Note: the PDK is modified. The flow below ran on ASAP7 with modified .lib files, in which the cells' delays, pin capacitances and power were randomly rescaled. The results are therefore not those of the original ASAP7. The other PDK files (.lef, .gds, wire RC) are unchanged.

## src/rtl/mac512_pkg.sv

```systemverilog
`default_nettype none
`timescale 1ns/1ps
// =====================================================================
// Module   : mac512_pkg
// Brief    : Shared constants, FSM state type and helpers for the
//            MAC_512 wide-add sequencer.
// Revision : 1.0 - initial release
// =====================================================================
package mac512_pkg;

   localparam int SLICE_W = 64;

   typedef enum logic [1:0] {
      IDLE = 2'd0,
      RUN  = 2'd1,
      DONE = 2'd2
   } state_t;

   // A single-slice build still needs a 1-bit index to stay legal
   function automatic int idx_width(input int n);
      return (n > 1) ? $clog2(n) : 1;
   endfunction

endpackage

`default_nettype wire

```

## src/rtl/cla64.sv

```systemverilog
`default_nettype none
`timescale 1ns/1ps
// =====================================================================
// Module   : cla64
// Brief    : 64-bit carry-lookahead adder, 4-bit groups with
//            group-level propagate/generate and block P/G outputs.
// Revision : 1.0 - initial release
// =====================================================================
module cla64 (
   input  logic [63:0] a,
   input  logic [63:0] b,
   input  logic        cin,
   output logic [63:0] s,
   output logic        cout,
   output logic        pout,
   output logic        gout
);

   logic [63:0] w_g;
   logic [63:0] w_p;
   logic [63:0] w_c;
   logic [15:0] w_gg;
   logic [15:0] w_gp;
   logic [16:0] w_gc;

   assign w_g     = a & b;
   assign w_p     = a ^ b;
   assign w_gc[0] = cin;

   generate
      for (genvar i = 0; i < 16; i++) begin : g_grp
         assign w_gg[i] = w_g[4*i+3]
                        | (w_p[4*i+3] & w_g[4*i+2])
                        | (w_p[4*i+3] & w_p[4*i+2] & w_g[4*i+1])
                        | (w_p[4*i+3] & w_p[4*i+2] & w_p[4*i+1] & w_g[4*i]);
         assign w_gp[i] = &w_p[4*i +: 4];

         assign w_c[4*i]   = w_gc[i];
         assign w_c[4*i+1] = w_g[4*i] | (w_p[4*i] & w_gc[i]);
         assign w_c[4*i+2] = w_g[4*i+1] | (w_p[4*i+1] & w_g[4*i])
                           | (w_p[4*i+1] & w_p[4*i] & w_gc[i]);
         assign w_c[4*i+3] = w_g[4*i+2] | (w_p[4*i+2] & w_g[4*i+1])
                           | (w_p[4*i+2] & w_p[4*i+1] & w_g[4*i])
                           | (w_p[4*i+2] & w_p[4*i+1] & w_p[4*i] & w_gc[i]);

         assign w_gc[i+1] = w_gg[i] | (w_gp[i] & w_gc[i]);
      end
   endgenerate

   assign s    = w_p ^ w_c;
   assign cout = w_gc[16];
   assign pout = &w_gp;
   // Full propagate excludes generate, so the block generate is cout without the cin path
   assign gout = w_gc[16] & ~pout;

endmodule

`default_nettype wire

```

## src/rtl/mac512_add_seq.sv

```systemverilog
`default_nettype none
`timescale 1ns/1ps
// =====================================================================
// Module   : mac512_add_seq
// Brief    : Multi-cycle 64*NSLICE-bit adder reusing one CLA64 slice,
//            LSB slice first, carry held in a register between slices.
// Config   : MAC512_ADD_SUB_EN adds the sub port (a-b via ~b and carry 1)
// Revision : 1.0 - initial release
// =====================================================================
module mac512_add_seq
   import mac512_pkg::*;
#(
   parameter int NSLICE = 8
) (
   input  logic                      clk,
   input  logic                      rst,
   input  logic                      in_valid,
   output logic                      in_ready,
   input  logic [SLICE_W*NSLICE-1:0] a,
   input  logic [SLICE_W*NSLICE-1:0] b,
   input  logic                      cin,
`ifdef MAC512_ADD_SUB_EN
   input  logic                      sub,
`endif
   output logic                      out_valid,
   input  logic                      out_ready,
   output logic [SLICE_W*NSLICE-1:0] sum,
   output logic                      cout,
   output logic                      busy
);

   localparam int              c_w    = SLICE_W * NSLICE;
   localparam int              c_iw   = idx_width(NSLICE);
   localparam logic [c_iw-1:0] c_last = c_iw'(NSLICE - 1);

   state_t              r_state;
   state_t              w_state_nxt;
   logic [c_iw-1:0]     r_idx;
   logic                r_carry;
   logic [c_w-1:0]      r_a;
   logic [c_w-1:0]      r_b;
   logic [c_w-1:0]      r_sum;
   logic                r_cout;
   logic [31:0]         w_base;
   logic [SLICE_W-1:0]  w_a_sl;
   logic [SLICE_W-1:0]  w_b_sl;
   logic [SLICE_W-1:0]  w_s;
   logic                w_c;

`ifdef MAC512_ADD_SUB_EN
   logic                r_sub;
`endif

   assign w_base = 32'(r_idx) * 32'(SLICE_W);
   assign w_a_sl = r_a[w_base +: SLICE_W];
`ifdef MAC512_ADD_SUB_EN
   assign w_b_sl = r_b[w_base +: SLICE_W] ^ {SLICE_W{r_sub}};
`else
   assign w_b_sl = r_b[w_base +: SLICE_W];
`endif

   cla64 u_cla64 (
      .a    (w_a_sl),
      .b    (w_b_sl),
      .cin  (r_carry),
      .s    (w_s),
      .cout (w_c),
      .pout (),
      .gout ()
   );

   always_ff @(posedge clk or posedge rst) begin
      if (rst) begin
         r_state <= IDLE;
      end else begin
         r_state <= w_state_nxt;
      end
   end

   always_comb begin
      w_state_nxt = r_state;
      in_ready    = 1'b0;
      out_valid   = 1'b0;
      busy        = 1'b0;
      unique case (r_state)
         IDLE: begin
            in_ready = 1'b1;
            if (in_valid) w_state_nxt = RUN;
         end
         RUN: begin
            busy = 1'b1;
            if (r_idx == c_last) w_state_nxt = DONE;
         end
         DONE: begin
            busy      = 1'b1;
            out_valid = 1'b1;
            if (out_ready) w_state_nxt = IDLE;
         end
         default: w_state_nxt = IDLE;
      endcase
   end

   always_ff @(posedge clk or posedge rst) begin
      if (rst) begin
         r_idx   <= '0;
         r_carry <= 1'b0;
         r_a     <= '0;
         r_b     <= '0;
         r_sum   <= '0;
         r_cout  <= 1'b0;
`ifdef MAC512_ADD_SUB_EN
         r_sub   <= 1'b0;
`endif
      end else begin
         unique case (r_state)
            IDLE: begin
               if (in_valid) begin
                  r_a   <= a;
                  r_b   <= b;
                  r_idx <= '0;
`ifdef MAC512_ADD_SUB_EN
                  r_sub   <= sub;
                  r_carry <= sub | cin;
`else
                  r_carry <= cin;
`endif
               end
            end
            RUN: begin
               r_sum[w_base +: SLICE_W] <= w_s;
               r_carry                  <= w_c;
               // Index parks on the last slice so it never wraps
               if (r_idx == c_last) begin
                  r_cout <= w_c;
               end else begin
                  r_idx <= r_idx + c_iw'(1);
               end
            end
            default: ;
         endcase
      end
   end

   assign sum  = r_sum;
   assign cout = r_cout;

endmodule

`default_nettype wire
```

## config.mk

```make
export PLATFORM = asap7
export DESIGN_NAME = mac512_add_seq
export DESIGN_NICKNAME = d
export VERILOG_FILES = /design/src/rtl/mac512_pkg.sv /design/src/rtl/cla64.sv /design/src/rtl/mac512_add_seq.sv
export SDC_FILE = /design/constraint.sdc
export NUM_CORES = 2
export LEC_CHECK = 0
export BUFFER_PORTS_ARGS = -buffer_cell BUFx2_ASAP7_75t_R
export CORE_ASPECT_RATIO = 1.1
export CORE_MARGIN = 1
export CORE_UTILIZATION = 30
export CORNER = WC
export DETAILED_ROUTE_END_ITERATION = 16
export PLACE_DENSITY_LB_ADDON = 0.1
export SLEW_MARGIN = 25
export SYNTH_ARGS = -nofsm -noshare
export SYNTH_HDL_FRONTEND = slang
export SYNTH_SLANG_ARGS = --single-unit
export TNS_END_PERCENT = 10
export WC_NLDM_LIB_FILES = /design/modified/asap7sc7p5t_AO_RVT_SS_nldm_211120.lib /design/modified/asap7sc7p5t_INVBUF_RVT_SS_nldm_220122.lib /design/modified/asap7sc7p5t_OA_RVT_SS_nldm_211120.lib /design/modified/asap7sc7p5t_SIMPLE_RVT_SS_nldm_211120.lib /design/modified/asap7sc7p5t_SEQ_RVT_SS_nldm_220123.lib
```

## constraint.sdc

```tcl
# times in ps, capacitances in fF
create_clock -name clk -period 22270 [get_ports clk]
set_clock_uncertainty 15 [all_clocks]
set_input_delay 6681 -clock clk [delete_from_list [all_inputs] [get_ports clk]]
set_output_delay 6681 -clock clk [all_outputs]
set_load 0.5 [all_outputs]
```

## asap7_excerpts/config.mk

```make
# From asap7/config.mk (excerpt)
# The design's config.mk overrides what is set with ?=.
export DONT_USE_CELLS          = *x1p*_ASAP7* *xp*_ASAP7*
export DONT_USE_CELLS          += SDF* ICG*
export MIN_ROUTING_LAYER       ?= M2
export MIN_CLK_ROUTING_LAYER   ?= M4
export MAX_ROUTING_LAYER       ?= M7
```

## asap7_excerpts/tech.lef

```lef
# From asap7/lef/asap7_tech_1x_201209.lef (excerpt)
LAYER M2
  TYPE ROUTING ;
  DIRECTION HORIZONTAL ;
  WIDTH 0.018 ;
  PITCH 0.045 0.036 ;
END M2
LAYER M3
  TYPE ROUTING ;
  DIRECTION VERTICAL ;
  PITCH 0.036 ;
  WIDTH 0.018 ;
END M3
LAYER M4
  TYPE ROUTING ;
  DIRECTION HORIZONTAL ;
  PITCH 0.048 ;
  WIDTH 0.024 ;
END M4
LAYER M5
  TYPE ROUTING ;
  DIRECTION VERTICAL ;
  PITCH 0.048 ;
  WIDTH 0.024 ;
END M5
LAYER M6
  TYPE ROUTING ;
  DIRECTION HORIZONTAL ;
  PITCH 0.064 ;
  WIDTH 0.032 ;
END M6
LAYER M7
  TYPE ROUTING ;
  DIRECTION VERTICAL ;
  PITCH 0.064 ;
  WIDTH 0.032 ;
  TYPE ROUTING ;
  DIRECTION VERTICAL ;
END M7
# From asap7/lef/asap7sc7p5t_28_R_1x_220121a.lef (excerpt)
SITE asap7sc7p5t
  CLASS CORE ;
  SIZE 0.054 BY 0.270 ;
END asap7sc7p5t
```

## asap7_excerpts/setRC.tcl

```tcl
# From asap7/setRC.tcl (excerpt)
# Resistance in kohm and capacitance in fF, per um of wire. Final timing uses extracted values instead.
set_layer_rc -layer M2 -resistance 4.62311E-02 -capacitance 1.84542E-01
set_layer_rc -layer M3 -resistance 3.63251E-02 -capacitance 1.53955E-01
set_layer_rc -layer M4 -resistance 2.03083E-02 -capacitance 1.89434E-01
set_layer_rc -layer M5 -resistance 1.93005E-02 -capacitance 1.71593E-01
set_layer_rc -layer M6 -resistance 1.18619E-02 -capacitance 1.76146E-01
set_layer_rc -layer M7 -resistance 1.25311E-02 -capacitance 1.47030E-01
set_wire_rc -signal -resistance 3.23151E-02 -capacitance 1.73323E-01
set_wire_rc -clock -resistance 5.13971E-02 -capacitance 1.44549E-01
```

## asap7_excerpts/modified/cells.lib

```liberty
/* modified .lib: these are not the original PDK's values */
/* An excerpt, not the whole library; the values are the modified ones that the flow read. It holds,
   for a selection of cell families, the type with the most total area after synthesis. It also
   covers part of the worst setup path after synthesis. Some of that path's arcs have their delay
   table, with only the index points near the path's slews and loads. Of an arc's conditions, only
   those that set its delay on the path are kept. The other tables are samples, cut to their first
   index points. All files have the units and conditions of the first. Other cells, attributes and
   tables are omitted. */
/* /design/modified/asap7sc7p5t_AO_RVT_SS_nldm_211120.lib (modified) */
library (asap7sc7p5t_AO_RVT_SS_nldm_211120) {
  delay_model : table_lookup;
  capacitive_load_unit (1,ff);
  leakage_power_unit : "1pW";
  time_unit : "1ps";
  voltage_unit : "1V";
  nom_voltage : 0.63;
  lu_table_template (delay_template_7x7_x1) {
    variable_1 : input_net_transition;
    variable_2 : total_output_net_capacitance;
  }
  cell (AO21x1_ASAP7_75t_R) {
    area : 0.08748;
    leakage_power () {
      value : 989.253;
    }
    pin (Y) {
      direction : output;
      function : "(A1 * A2) + (B)";
      max_capacitance : 46.08;
      timing () {
        related_pin : "A1";
        timing_sense : positive_unate;
        timing_type : combinational;
        cell_rise (delay_template_7x7_x1) {
          index_1 ("5, 10, 20");
          index_2 ("0.72, 1.44, 2.88");
          values ( \
            "35.5691, 43.1379, 57.0827", \
            "37.3893, 44.9626, 58.9054", \
            "40.9097, 48.4336, 62.381" \
          );
        }
      }
    }
    pin (A1) {
      direction : input;
      capacitance : 0.560812;
    }
    pin (A2) {
      direction : input;
      capacitance : 0.575795;
    }
    pin (B) {
      direction : input;
      capacitance : 0.576764;
    }
  }
}
/* /design/modified/asap7sc7p5t_INVBUF_RVT_SS_nldm_220122.lib (modified) */
library (asap7sc7p5t_INVBUF_RVT_SS_nldm_211120) {
  lu_table_template (delay_template_7x7_x1) {
    variable_1 : input_net_transition;
    variable_2 : total_output_net_capacitance;
  }
  cell (BUFx2_ASAP7_75t_R) {
    area : 0.0729;
    leakage_power () {
      value : 961.809;
    }
    pin (Y) {
      direction : output;
      function : "A";
      max_capacitance : 92.16;
      timing () {
        related_pin : "A";
        timing_sense : positive_unate;
        timing_type : combinational;
        cell_fall (delay_template_7x7_x1) {
          index_1 ("40, 80");
          index_2 ("5.76, 11.52, 23.04, 46.08");
          values ( \
            "84.0229, 106.985, 151.88, 241.261", \
            "102.756, 126.085, 170.923, 259.43" \
          );
        }
      }
    }
    pin (A) {
      direction : input;
      capacitance : 0.622995;
    }
  }
  cell (INVx1_ASAP7_75t_R) {
    area : 0.04374;
    leakage_power () {
      value : 594.013;
    }
    pin (Y) {
      direction : output;
      function : "!A";
      max_capacitance : 46.08;
      timing () {
        related_pin : "A";
        timing_sense : negative_unate;
        timing_type : combinational;
        cell_rise (delay_template_7x7_x1) {
          index_1 ("5, 10");
          index_2 ("0.72, 1.44, 2.88");
          values ( \
            "14.5066, 21.35, 34.8629", \
            "17.09, 23.9806, 37.509" \
          );
        }
      }
    }
    pin (A) {
      direction : input;
      capacitance : 0.54404;
    }
  }
}
/* /design/modified/asap7sc7p5t_OA_RVT_SS_nldm_211120.lib (modified) */
library (asap7sc7p5t_OA_RVT_SS_nldm_211120) {
  lu_table_template (delay_template_7x7_x1) {
    variable_1 : input_net_transition;
    variable_2 : total_output_net_capacitance;
  }
  power_lut_template (power_template_7x7_x1) {
    variable_1 : input_transition_time;
    variable_2 : total_output_net_capacitance;
  }
  cell (OA21x2_ASAP7_75t_R) {
    area : 0.10206;
    leakage_power () {
      value : 2420.81;
    }
    pin (Y) {
      direction : output;
      function : "(A1 * B) + (A2 * B)";
      max_capacitance : 92.16;
      timing () {
        related_pin : "B";
        timing_sense : positive_unate;
        timing_type : combinational;
        when : "(A1 * !A2)";
        cell_rise (delay_template_7x7_x1) {
          index_1 ("40, 80");
          index_2 ("1.44, 2.88");
          values ( \
            "56.2625, 64.3691", \
            "67.8182, 76.1611" \
          );
        }
      }
      internal_power () {
        related_pin : "B";
        when : "(!A1 * A2)";
        rise_power (power_template_7x7_x1) {
          index_1 ("5, 10");
          index_2 ("1.44, 2.88, 5.76");
          values ( \
            "0.227129, 0.237107, 0.246403", \
            "0.223951, 0.233577, 0.243033" \
          );
        }
      }
    }
    pin (A1) {
      direction : input;
      capacitance : 0.513005;
    }
    pin (A2) {
      direction : input;
      capacitance : 0.542924;
    }
    pin (B) {
      direction : input;
      capacitance : 0.531608;
    }
  }
}
/* /design/modified/asap7sc7p5t_SIMPLE_RVT_SS_nldm_211120.lib (modified) */
library (asap7sc7p5t_SIMPLE_RVT_SS_nldm_211120) {
  lu_table_template (delay_template_7x7_x1) {
    variable_1 : input_net_transition;
    variable_2 : total_output_net_capacitance;
  }
  power_lut_template (power_template_7x7_x1) {
    variable_1 : input_transition_time;
    variable_2 : total_output_net_capacitance;
  }
  cell (AND2x2_ASAP7_75t_R) {
    area : 0.08748;
    leakage_power () {
      value : 2100.37;
    }
    pin (Y) {
      direction : output;
      function : "(A * B)";
      max_capacitance : 92.16;
      timing () {
        related_pin : "A";
        timing_sense : positive_unate;
        timing_type : combinational;
        cell_rise (delay_template_7x7_x1) {
          index_1 ("5, 10, 20");
          index_2 ("1.44, 2.88, 5.76");
          values ( \
            "53.2634, 63.9433, 82.7538", \
            "55.9475, 66.6221, 85.4458", \
            "60.8783, 71.5197, 90.3376" \
          );
        }
      }
    }
    pin (A) {
      direction : input;
      capacitance : 0.398271;
    }
    pin (B) {
      direction : input;
      capacitance : 0.436445;
    }
  }
  cell (MAJx2_ASAP7_75t_R) {
    area : 0.13122;
    leakage_power () {
      value : 2583.02;
    }
    pin (Y) {
      direction : output;
      function : "(A * B) + (A * C) + (B * C)";
      max_capacitance : 92.16;
      timing () {
        related_pin : "A";
        timing_sense : positive_unate;
        timing_type : combinational;
        cell_rise (delay_template_7x7_x1) {
          index_1 ("5, 10, 20");
          index_2 ("1.44, 2.88, 5.76");
          values ( \
            "45.9795, 54.5193, 69.3077", \
            "48.1913, 56.7073, 71.5137", \
            "52.8271, 61.3244, 76.1027" \
          );
        }
      }
    }
    pin (A) {
      direction : input;
      capacitance : 0.628144;
    }
    pin (B) {
      direction : input;
      capacitance : 1.18224;
    }
    pin (C) {
      direction : input;
      capacitance : 0.997362;
    }
  }
  cell (NAND2x1_ASAP7_75t_R) {
    area : 0.08748;
    leakage_power () {
      value : 877.114;
    }
    pin (Y) {
      direction : output;
      function : "(!A) + (!B)";
      max_capacitance : 46.08;
      timing () {
        related_pin : "A";
        timing_sense : negative_unate;
        timing_type : combinational;
        cell_fall (delay_template_7x7_x1) {
          index_1 ("5, 10, 20");
          index_2 ("2.88, 5.76");
          values ( \
            "24.5188, 40.0414", \
            "26.588, 42.1182", \
            "30.143, 45.7038" \
          );
        }
      }
      timing () {
        related_pin : "B";
        timing_sense : negative_unate;
        timing_type : combinational;
        cell_rise (delay_template_7x7_x1) {
          index_1 ("40, 80, 160, 320");
          index_2 ("0.72, 1.44, 2.88");
          values ( \
            "28.4198, 36.1469, 48.2437", \
            "37.8509, 48.354, 64.7294", \
            "50.7644, 65.2831, 87.986", \
            "69.4897, 88.5363, 118.995" \
          );
        }
      }
      internal_power () {
        related_pin : "B";
        rise_power (power_template_7x7_x1) {
          index_1 ("5, 10");
          index_2 ("0.72, 1.44");
          values ( \
            "0.221413, 0.228338", \
            "0.212319, 0.220991" \
          );
        }
      }
    }
    pin (A) {
      direction : input;
      capacitance : 1.23012;
    }
    pin (B) {
      direction : input;
      capacitance : 1.22951;
    }
  }
  cell (NOR2x1_ASAP7_75t_R) {
    area : 0.08748;
    leakage_power () {
      value : 1366.06;
    }
    pin (Y) {
      direction : output;
      function : "(!A * !B)";
      max_capacitance : 46.08;
      timing () {
        related_pin : "A";
        timing_sense : negative_unate;
        timing_type : combinational;
        cell_rise (delay_template_7x7_x1) {
          index_1 ("5, 10, 20");
          index_2 ("0.72, 1.44, 2.88");
          values ( \
            "17.5703, 23.4294, 35.0198", \
            "19.6268, 25.5294, 37.1674", \
            "23.1868, 29.1335, 40.8423" \
          );
        }
      }
    }
    pin (A) {
      direction : input;
      capacitance : 1.08124;
    }
    pin (B) {
      direction : input;
      capacitance : 1.099;
    }
  }
  cell (OR2x2_ASAP7_75t_R) {
    area : 0.08748;
    leakage_power () {
      value : 1649.88;
    }
    pin (Y) {
      direction : output;
      function : "(A) + (B)";
      max_capacitance : 92.16;
      timing () {
        related_pin : "A";
        timing_sense : positive_unate;
        timing_type : combinational;
        cell_rise (delay_template_7x7_x1) {
          index_1 ("5, 10, 20");
          index_2 ("1.44, 2.88");
          values ( \
            "28.095, 33.8098", \
            "30.1231, 35.8325", \
            "33.9659, 39.6605" \
          );
        }
      }
    }
    pin (A) {
      direction : input;
      capacitance : 0.454113;
    }
    pin (B) {
      direction : input;
      capacitance : 0.467348;
    }
  }
  cell (TIEHIx1_ASAP7_75t_R) {
    area : 0.04374;
    leakage_power () {
      value : 0.981812;
    }
    pin (H) {
      direction : output;
      function : "1";
    }
  }
  cell (XNOR2x2_ASAP7_75t_R) {
    area : 0.16038;
    leakage_power () {
      value : 2591.17;
    }
    pin (Y) {
      direction : output;
      function : "(A * B) + (!A * !B)";
      max_capacitance : 92.16;
      timing () {
        related_pin : "A";
        timing_sense : positive_unate;
        timing_type : combinational;
        when : "B";
        cell_rise (delay_template_7x7_x1) {
          index_1 ("5, 10");
          index_2 ("1.44, 2.88");
          values ( \
            "43.1827, 51.1521", \
            "44.9748, 52.947" \
          );
        }
      }
    }
    pin (A) {
      direction : input;
      capacitance : 0.974366;
    }
    pin (B) {
      direction : input;
      capacitance : 0.927494;
    }
  }
}
/* /design/modified/asap7sc7p5t_SEQ_RVT_SS_nldm_220123.lib (modified) */
library (asap7sc7p5t_SEQ_RVT_SS_nldm_220123) {
  lu_table_template (delay_template_7x7) {
    variable_1 : input_net_transition;
    variable_2 : total_output_net_capacitance;
  }
  power_lut_template (passive_power_template_7x1) {
    variable_1 : input_transition_time;
  }
  cell (DFFASRHQNx1_ASAP7_75t_R) {
    area : 0.37908;
    leakage_power () {
      value : 3123.42;
    }
    pin (QN) {
      direction : output;
      function : "IQN";
      max_capacitance : 46.08;
      timing () {
        related_pin : "CLK";
        timing_sense : non_unate;
        timing_type : rising_edge;
        cell_rise (delay_template_7x7) {
          index_1 ("5, 10, 20");
          index_2 ("0.72, 1.44, 2.88");
          values ( \
            "128.953, 142.857, 165.912", \
            "132.103, 146.032, 169.08", \
            "138.461, 152.403, 175.455" \
          );
        }
      }
    }
    pin (CLK) {
      direction : input;
      capacitance : 0.533798;
      internal_power () {
        when : "(!D * !RESETN * !SETN * !QN)";
        rise_power (passive_power_template_7x1) {
          index_1 ("5, 10, 20");
          values ( \
            "0.278071, 0.276012, 0.27275" \
          );
        }
      }
    }
    pin (D) {
      direction : input;
      capacitance : 0.649208;
    }
    pin (RESETN) {
      direction : input;
      capacitance : 0.865951;
    }
    pin (SETN) {
      direction : input;
      capacitance : 1.26248;
    }
    ff (IQN,IQNN) {
      clear : "!SETN";
      clocked_on : "CLK";
      next_state : "!D";
      preset : "!RESETN";
    }
  }
}
```

Results with the modified .lib:
## After elaboration in Yosys (flattened, before gate mapping)

Index checks and enable logic that the tools add are counted.

- Register bits: 1,543
- Bits in latches: 0
- Bits in writable memories: 0
- ROM bits: 0
- Memories: 0

- Add/sub/neg operators: 2
- Multiply operators: 0
- Div/mod/pow operators: 0
- $lt $le $gt $ge: 0
- Eq/ne operators: 7
- Shifts and indexed selects: 4
- Muxes and demuxes: 13
- Bitwise logic cells: 403
- Reduce and logical (&&, ||, !) cells: 24

Operator list:

| operator | number |
|---|---|
| $shiftx A512 B10 Y64 | 2 |
| $bwmux W512 | 1 |
| $shift A64 B34 Y512 const A | 1 |
| $shiftx A64 B34 Y512 | 1 |
| $and A1 B1 Y1 | 240 |
| $or A1 B1 Y1 | 160 |
| $xor A64 B64 Y64 | 2 |
| $and A64 B64 Y64 | 1 |
| $reduce_and A4 Y1 | 16 |
| $neg A9 Y34 | 1 |
| $ne A2 B2 Y1 const B | 4 |
| $mux W2 | 3 |
| $mux W3 | 2 |
| $pmux W2 S3 | 1 |
| $pmux W3 S2 | 1 |
| $reduce_and A2 Y1 | 3 |
| $reduce_and A3 Y1 | 2 |
| $mux W1 | 4 |
| $add A3 B1 Y3 const B | 1 |
| $eq A3 B3 Y1 const B | 1 |
| $eq A2 B1 Y1 const B | 1 |
| $eq A2 B2 Y1 const B | 1 |
| $logic_not A2 Y1 | 1 |
| $pmux W1 S2 | 1 |
| 2 further kinds | 2 |

## Logic depth before layout (Yosys ltp)

- Depth after elaboration: 40
- Gate-level depth with buffers: 25

## By module

Synthesis repeated with hierarchy kept, for this count alone.

- Cells, all modules: 7,281
- Area total of the unflattened synthesis: 1,135.024 µm²

By module, submodules not included:

| module | times used | cells an instance | area an instance (µm²) | seq. area each (µm²) |
|---|---|---|---|---|
| mac512_add_seq | 1 | 6,904 | 1,087.930 | 584.920 |
| cla64 | 1 | 377 | 47.093 | 0.000 |

## Least setup slack after synthesis

No wires, ideal clock.

- Path kind: input to register
- Start: in in_valid
- End: reg r_b[129]
- Library setup time: 62.6 ps
- Arrival: 7,105.3 ps
- Setup slack: 15,087.2 ps
- Cell stages on the path: 6
- Path through: NAND2x1 > BUFx2 > BUFx2 > BUFx2 > NAND2x1 > OA21x2

- Word-level cells in the longest chain between the ends: 1

RTL lines:

| what | RTL line | RTL |
|---|---|---|
| start: declaration | mac512_add_seq.sv:17 | `input logic in_valid,` |
| $reduce_and A2 Y1 (no line) | -- |  |
| end signal: assignment | mac512_add_seq.sv:108 | `r_b <= '0;` |
| end signal: assignment | mac512_add_seq.sv:119 | `r_b <= b;` |
| end: declaration | mac512_add_seq.sv:41 | `logic [c_w-1:0] r_b;` |

No other way between the ends.
A chain may end at the register's enable or synchronous reset.

## Use of the excerpt's cells after synthesis

Cells by type:

| cell | number | area of all instances (µm²) |
|---|---|---|
| DFFASRHQNx1 | 1,543 | 584.920 |
| OA21x2 | 1,475 | 150.538 |
| NAND2x1 | 1,330 | 116.348 |
| BUFx2 | 523 | 38.127 |
| AND2x2 | 382 | 33.417 |
| INVx1 | 727 | 31.799 |
| AO21x1 | 354 | 30.968 |
| OR2x2 | 222 | 19.421 |
| XNOR2x2 | 57 | 9.142 |
| MAJx2 | 64 | 8.398 |
| NOR2x1 | 52 | 4.549 |
| TIEHIx1 | 1 | 0.044 |
| other types (33) | 668 | 90.760 |
| all cells | 7,398 | 1,118.432 |

## Worst setup path after synthesis, arc by arc

No wires, ideal clock.

- Path kind: input to register
- Arrival at the input port: 6,681.0 ps

Arcs:

| cell | timing arc | edge in and out | input slew (ps) | fanout | load capacitance (fF) | cell delay (ps) | arrival at the output (ps) |
|---|---|---|---|---|---|---|---|
| NAND2x1 | A to Y | rise to fall | 0.0 | 5 | 3.11 | 23.7 | 6,704.7 |
| BUFx2 | A to Y | fall to fall | 50.5 | 10 | 6.23 | 90.8 | 6,795.5 |
| BUFx2 | A to Y | fall to fall | 61.4 | 10 | 6.23 | 95.9 | 6,891.5 |
| BUFx2 | A to Y | fall to fall | 62.1 | 10 | 12.30 | 120.6 | 7,012.0 |
| NAND2x1 | B to Y | fall to rise | 108.2 | 1 | 0.53 | 39.3 | 7,051.3 |
| OA21x2 | B to Y | rise to rise | 47.4 | 1 | 0.65 | 53.9 | 7,105.3 |

- Arrival: 7,105.3 ps
- Required time: 22,192.4 ps
- Setup slack: 15,087.2 ps

Results with the modified .lib:
==> run metrics <==
row cnt=236; cell area after layout=0.00138 sq mm; # DRC=0; TritonRoute pass-1 iters=7; NumNets Final=11,403; Root Buffer=BUFx16f; worst setup path start=in_valid; # IOs=1,545; share of cells above drive strength 1=44.2%; RSZ-0062 raised after global routing=no; synthesized flop and latch total=1,543; Post-Syn Area=0.00112 sq mm; die area=0.00398 sq mm; GP Congestion=0.589; Hold Crit Class=flop to flop; vias in the first global route=72,190; Worst setup EP type=flop; GRT Residual Overflow=0; n_diodes=0; CP top delay family=buffers and inverters; Layout Cells excl Fill=11,133; crit share post-route=34.8%; worst flop-to-flop path startpoint=r_idx[0]; cells after synthesis=7,398; Post-synth top flop=DFFASRHQNx1; Starting Density=30.2%; placed insts=10,889; most frequent CP cell=BUFx12; CTS hold repair buffers=0; first-pass GRT wire length=56,500 um; Die H=66.0 um; CP Class=primary input to flop; min cycle time layout=7753 ps; Clock Sinks=1,543; WL final=42,300 um; DR vias=84,738; die width=60.2 um; Crit-path slowest cell=BUFx10; CTS tree=built; Post-Syn Area per Cell=0.151 sq um; Netlist cell types=45; DR iter-0 viols=1,932; post-CTS setup buffers=0; Worst Tran Pin Value=247 ps; status=complete, no violations; Worst Path Arrival=7983 ps; CP Max Fanout=73; Max H-tree Level=3; GRT Total Usage=12.2%; vias per inst=7.61; startpoint types=primary input; Post-DRT Antenna Nets=0; Relative slew margins=22.9%; clock tree buffer depth=4; Min-Delay Startpoint=r_b[268]; async set or reset register ratio after synthesis=100%; Crit path buffers/inverters=11; setup_tns=0 ps; max-slew violations=0; critical path's largest stage delay=133 ps; Layout area overhead=23.4%; Peak Freq=0.129 GHz; crit-path cells=BUFx2 -> NAND2x2 -> BUFx10 -> BUFx24 -> BUFx24 -> BUFx5 -> BUFx12 -> BUFx12 -> BUFx10 -> BUFx6f -> BUFx12 -> BUFx12f -> NAND2x1 -> OA21x2; # setup viols final=0; Clock transition at path regs=39 ps; total CTS buffers=91; Ys Warns=1; WL per Instance=3.80 um; Placed Area=0.00131 sq mm; maxcap violations=0; Skew-Pair Late Insertion Delay=313 ps; HPWL Detailed=32,700 um; CP required=22,499 ps; Seq/Total Area, Yosys=52.3%; pin count of the biggest net entering global routing=86; post-cts sizing count=0; Fin. Hold Viols=0; I/O Buffers=1,544; Core ar.=0.00371 sq mm
[metrics by stage]
stage                     setup WS (ps)  hold WS [ps]  util (%)
after global routing              14526           141      37.2
after floorplan                     918           128         -
after detailed placement          14349           135      35.4
final                             14517           136      37.2
after global placement            14428           135      35.1
after CTS                         14664           136      36.7
[final cells by class]
class | count | area, sq um
multi-input combinational | 4573 | 460
clock inverter | 55 | 6.20
tap | 710 | 20.7
sequential | 1543 | 585
tie | 1543 | 67.5
fill | 18227 | 2330
timing repair buffer | 1877 | 167
inverter | 729 | 32.1
clock buffer | 103 | 41.9
[worst paths after layout]
| kind | slack, ps | endpoint | cells after the start |
|---|---|---|---|
| setup reg to reg | 19565 | sum[380] | 25 |
| setup / recovery | 14517 | r_a[172] | 14 |
| max in group asynchronous | 14647 | r_b[17] | 11 |
| hold / removal | 136 | r_b[268] | 1 |
| min in group asynchronous | 6369 | r_b[240] | 2 |
| hold reg to reg | 136 | r_b[268] | 1 |
[sequential cells by signal (all words and copies together) (netlist names)]
| register | cells |
|---|---|
| r_a | 512 |
| r_b | 512 |
| sum | 512 |
| r_idx | 3 |
| r_state | 2 |
| cout | 1 |
| r_carry | 1 |
[cell usage after synthesis, drive strengths merged (3+ instances only)]
master	count	area, sq um
AND2	384	33.7
AND3	21	1.84
AND4	3	0.306
AO21	354	31.0
AO211	3	0.700
AO22	4	0.525
AO221	34	4.96
AO32	46	5.38
AOI21	26	3.03
AOI211	14	2.45
AOI22	5	0.729
BUF	552	41.6
DFFASRHQN	1543	585
FA	16	3.27
INV	729	31.9
MAJ	64	8.40
NAND2	1331	116
NAND3	4	0.642
NOR2	52	4.55
OA21	1475	151
OA211	124	14.5
OA22	137	20.0
OA222	43	7.52
OA31	10	2.19
OAI21	15	1.75
OAI22	25	3.65
OR2	222	19.4
OR3	39	3.41
OR4	8	0.816
XNOR2	58	9.32
XOR2	52	8.34
[per-layer routing]
| metal | global-route usage, % | wire length, um | vias to the layer above |
|---|---|---|---|
| M1 | - | - | 28406 |
| M2 | 28.9 | 16500 | 49905 |
| M3 | 23.6 | 19400 | 5458 |
| M4 | 5.50 | 5100 | 959 |
| M5 | 2.25 | 1350 | 6 |
| M6 | 0.0154 | 6 | 4 |
| M7 | 0 | 0 | - |
[cells by family (layout without fill, tap and decap cells)]
kind of cell	count (synthesis)	count (layout)	share of synthesized area, %
other	1	1543	0.00391
flip-flops	1543	1543	52.3
buffers and inverters	1281	2764	6.57
AND/OR/NAND/NOR	2065	2065	16.2
XOR/XNOR	110	110	1.58
adder cells (fa/ha/maj)	80	80	1.04
AO/OA/AOI/OAI	2318	2318	22.3
[layout by cell type (no fill, tap or decap), types with 21 or more instances in the layout]
cell         instances
XOR2x2              52
INVx1              733
AND2x2             382
XNOR2x2             57
BUFx2             1574
BUFx24              94
OAI22x1             25
TIEHIx1           1543
OA22x2             137
BUFx3               43
MAJx2               64
NOR2x1              52
AND3x1              21
AO21x1             354
AOI21x1             26
OA222x2             43
AO32x1              45
NAND2x1           1329
OA211x2            124
AO221x1             34
BUFx6f              55
OA21x2            1475
BUFx12              29
BUFx10              45
BUFx5               73
OR3x1               39
OR2x2              222
BUFx12f             39
DFFASRHQNx1       1543
Power is not shown: default switching activity piles up to over one toggle a cycle in this logic, so the estimate is an artifact.
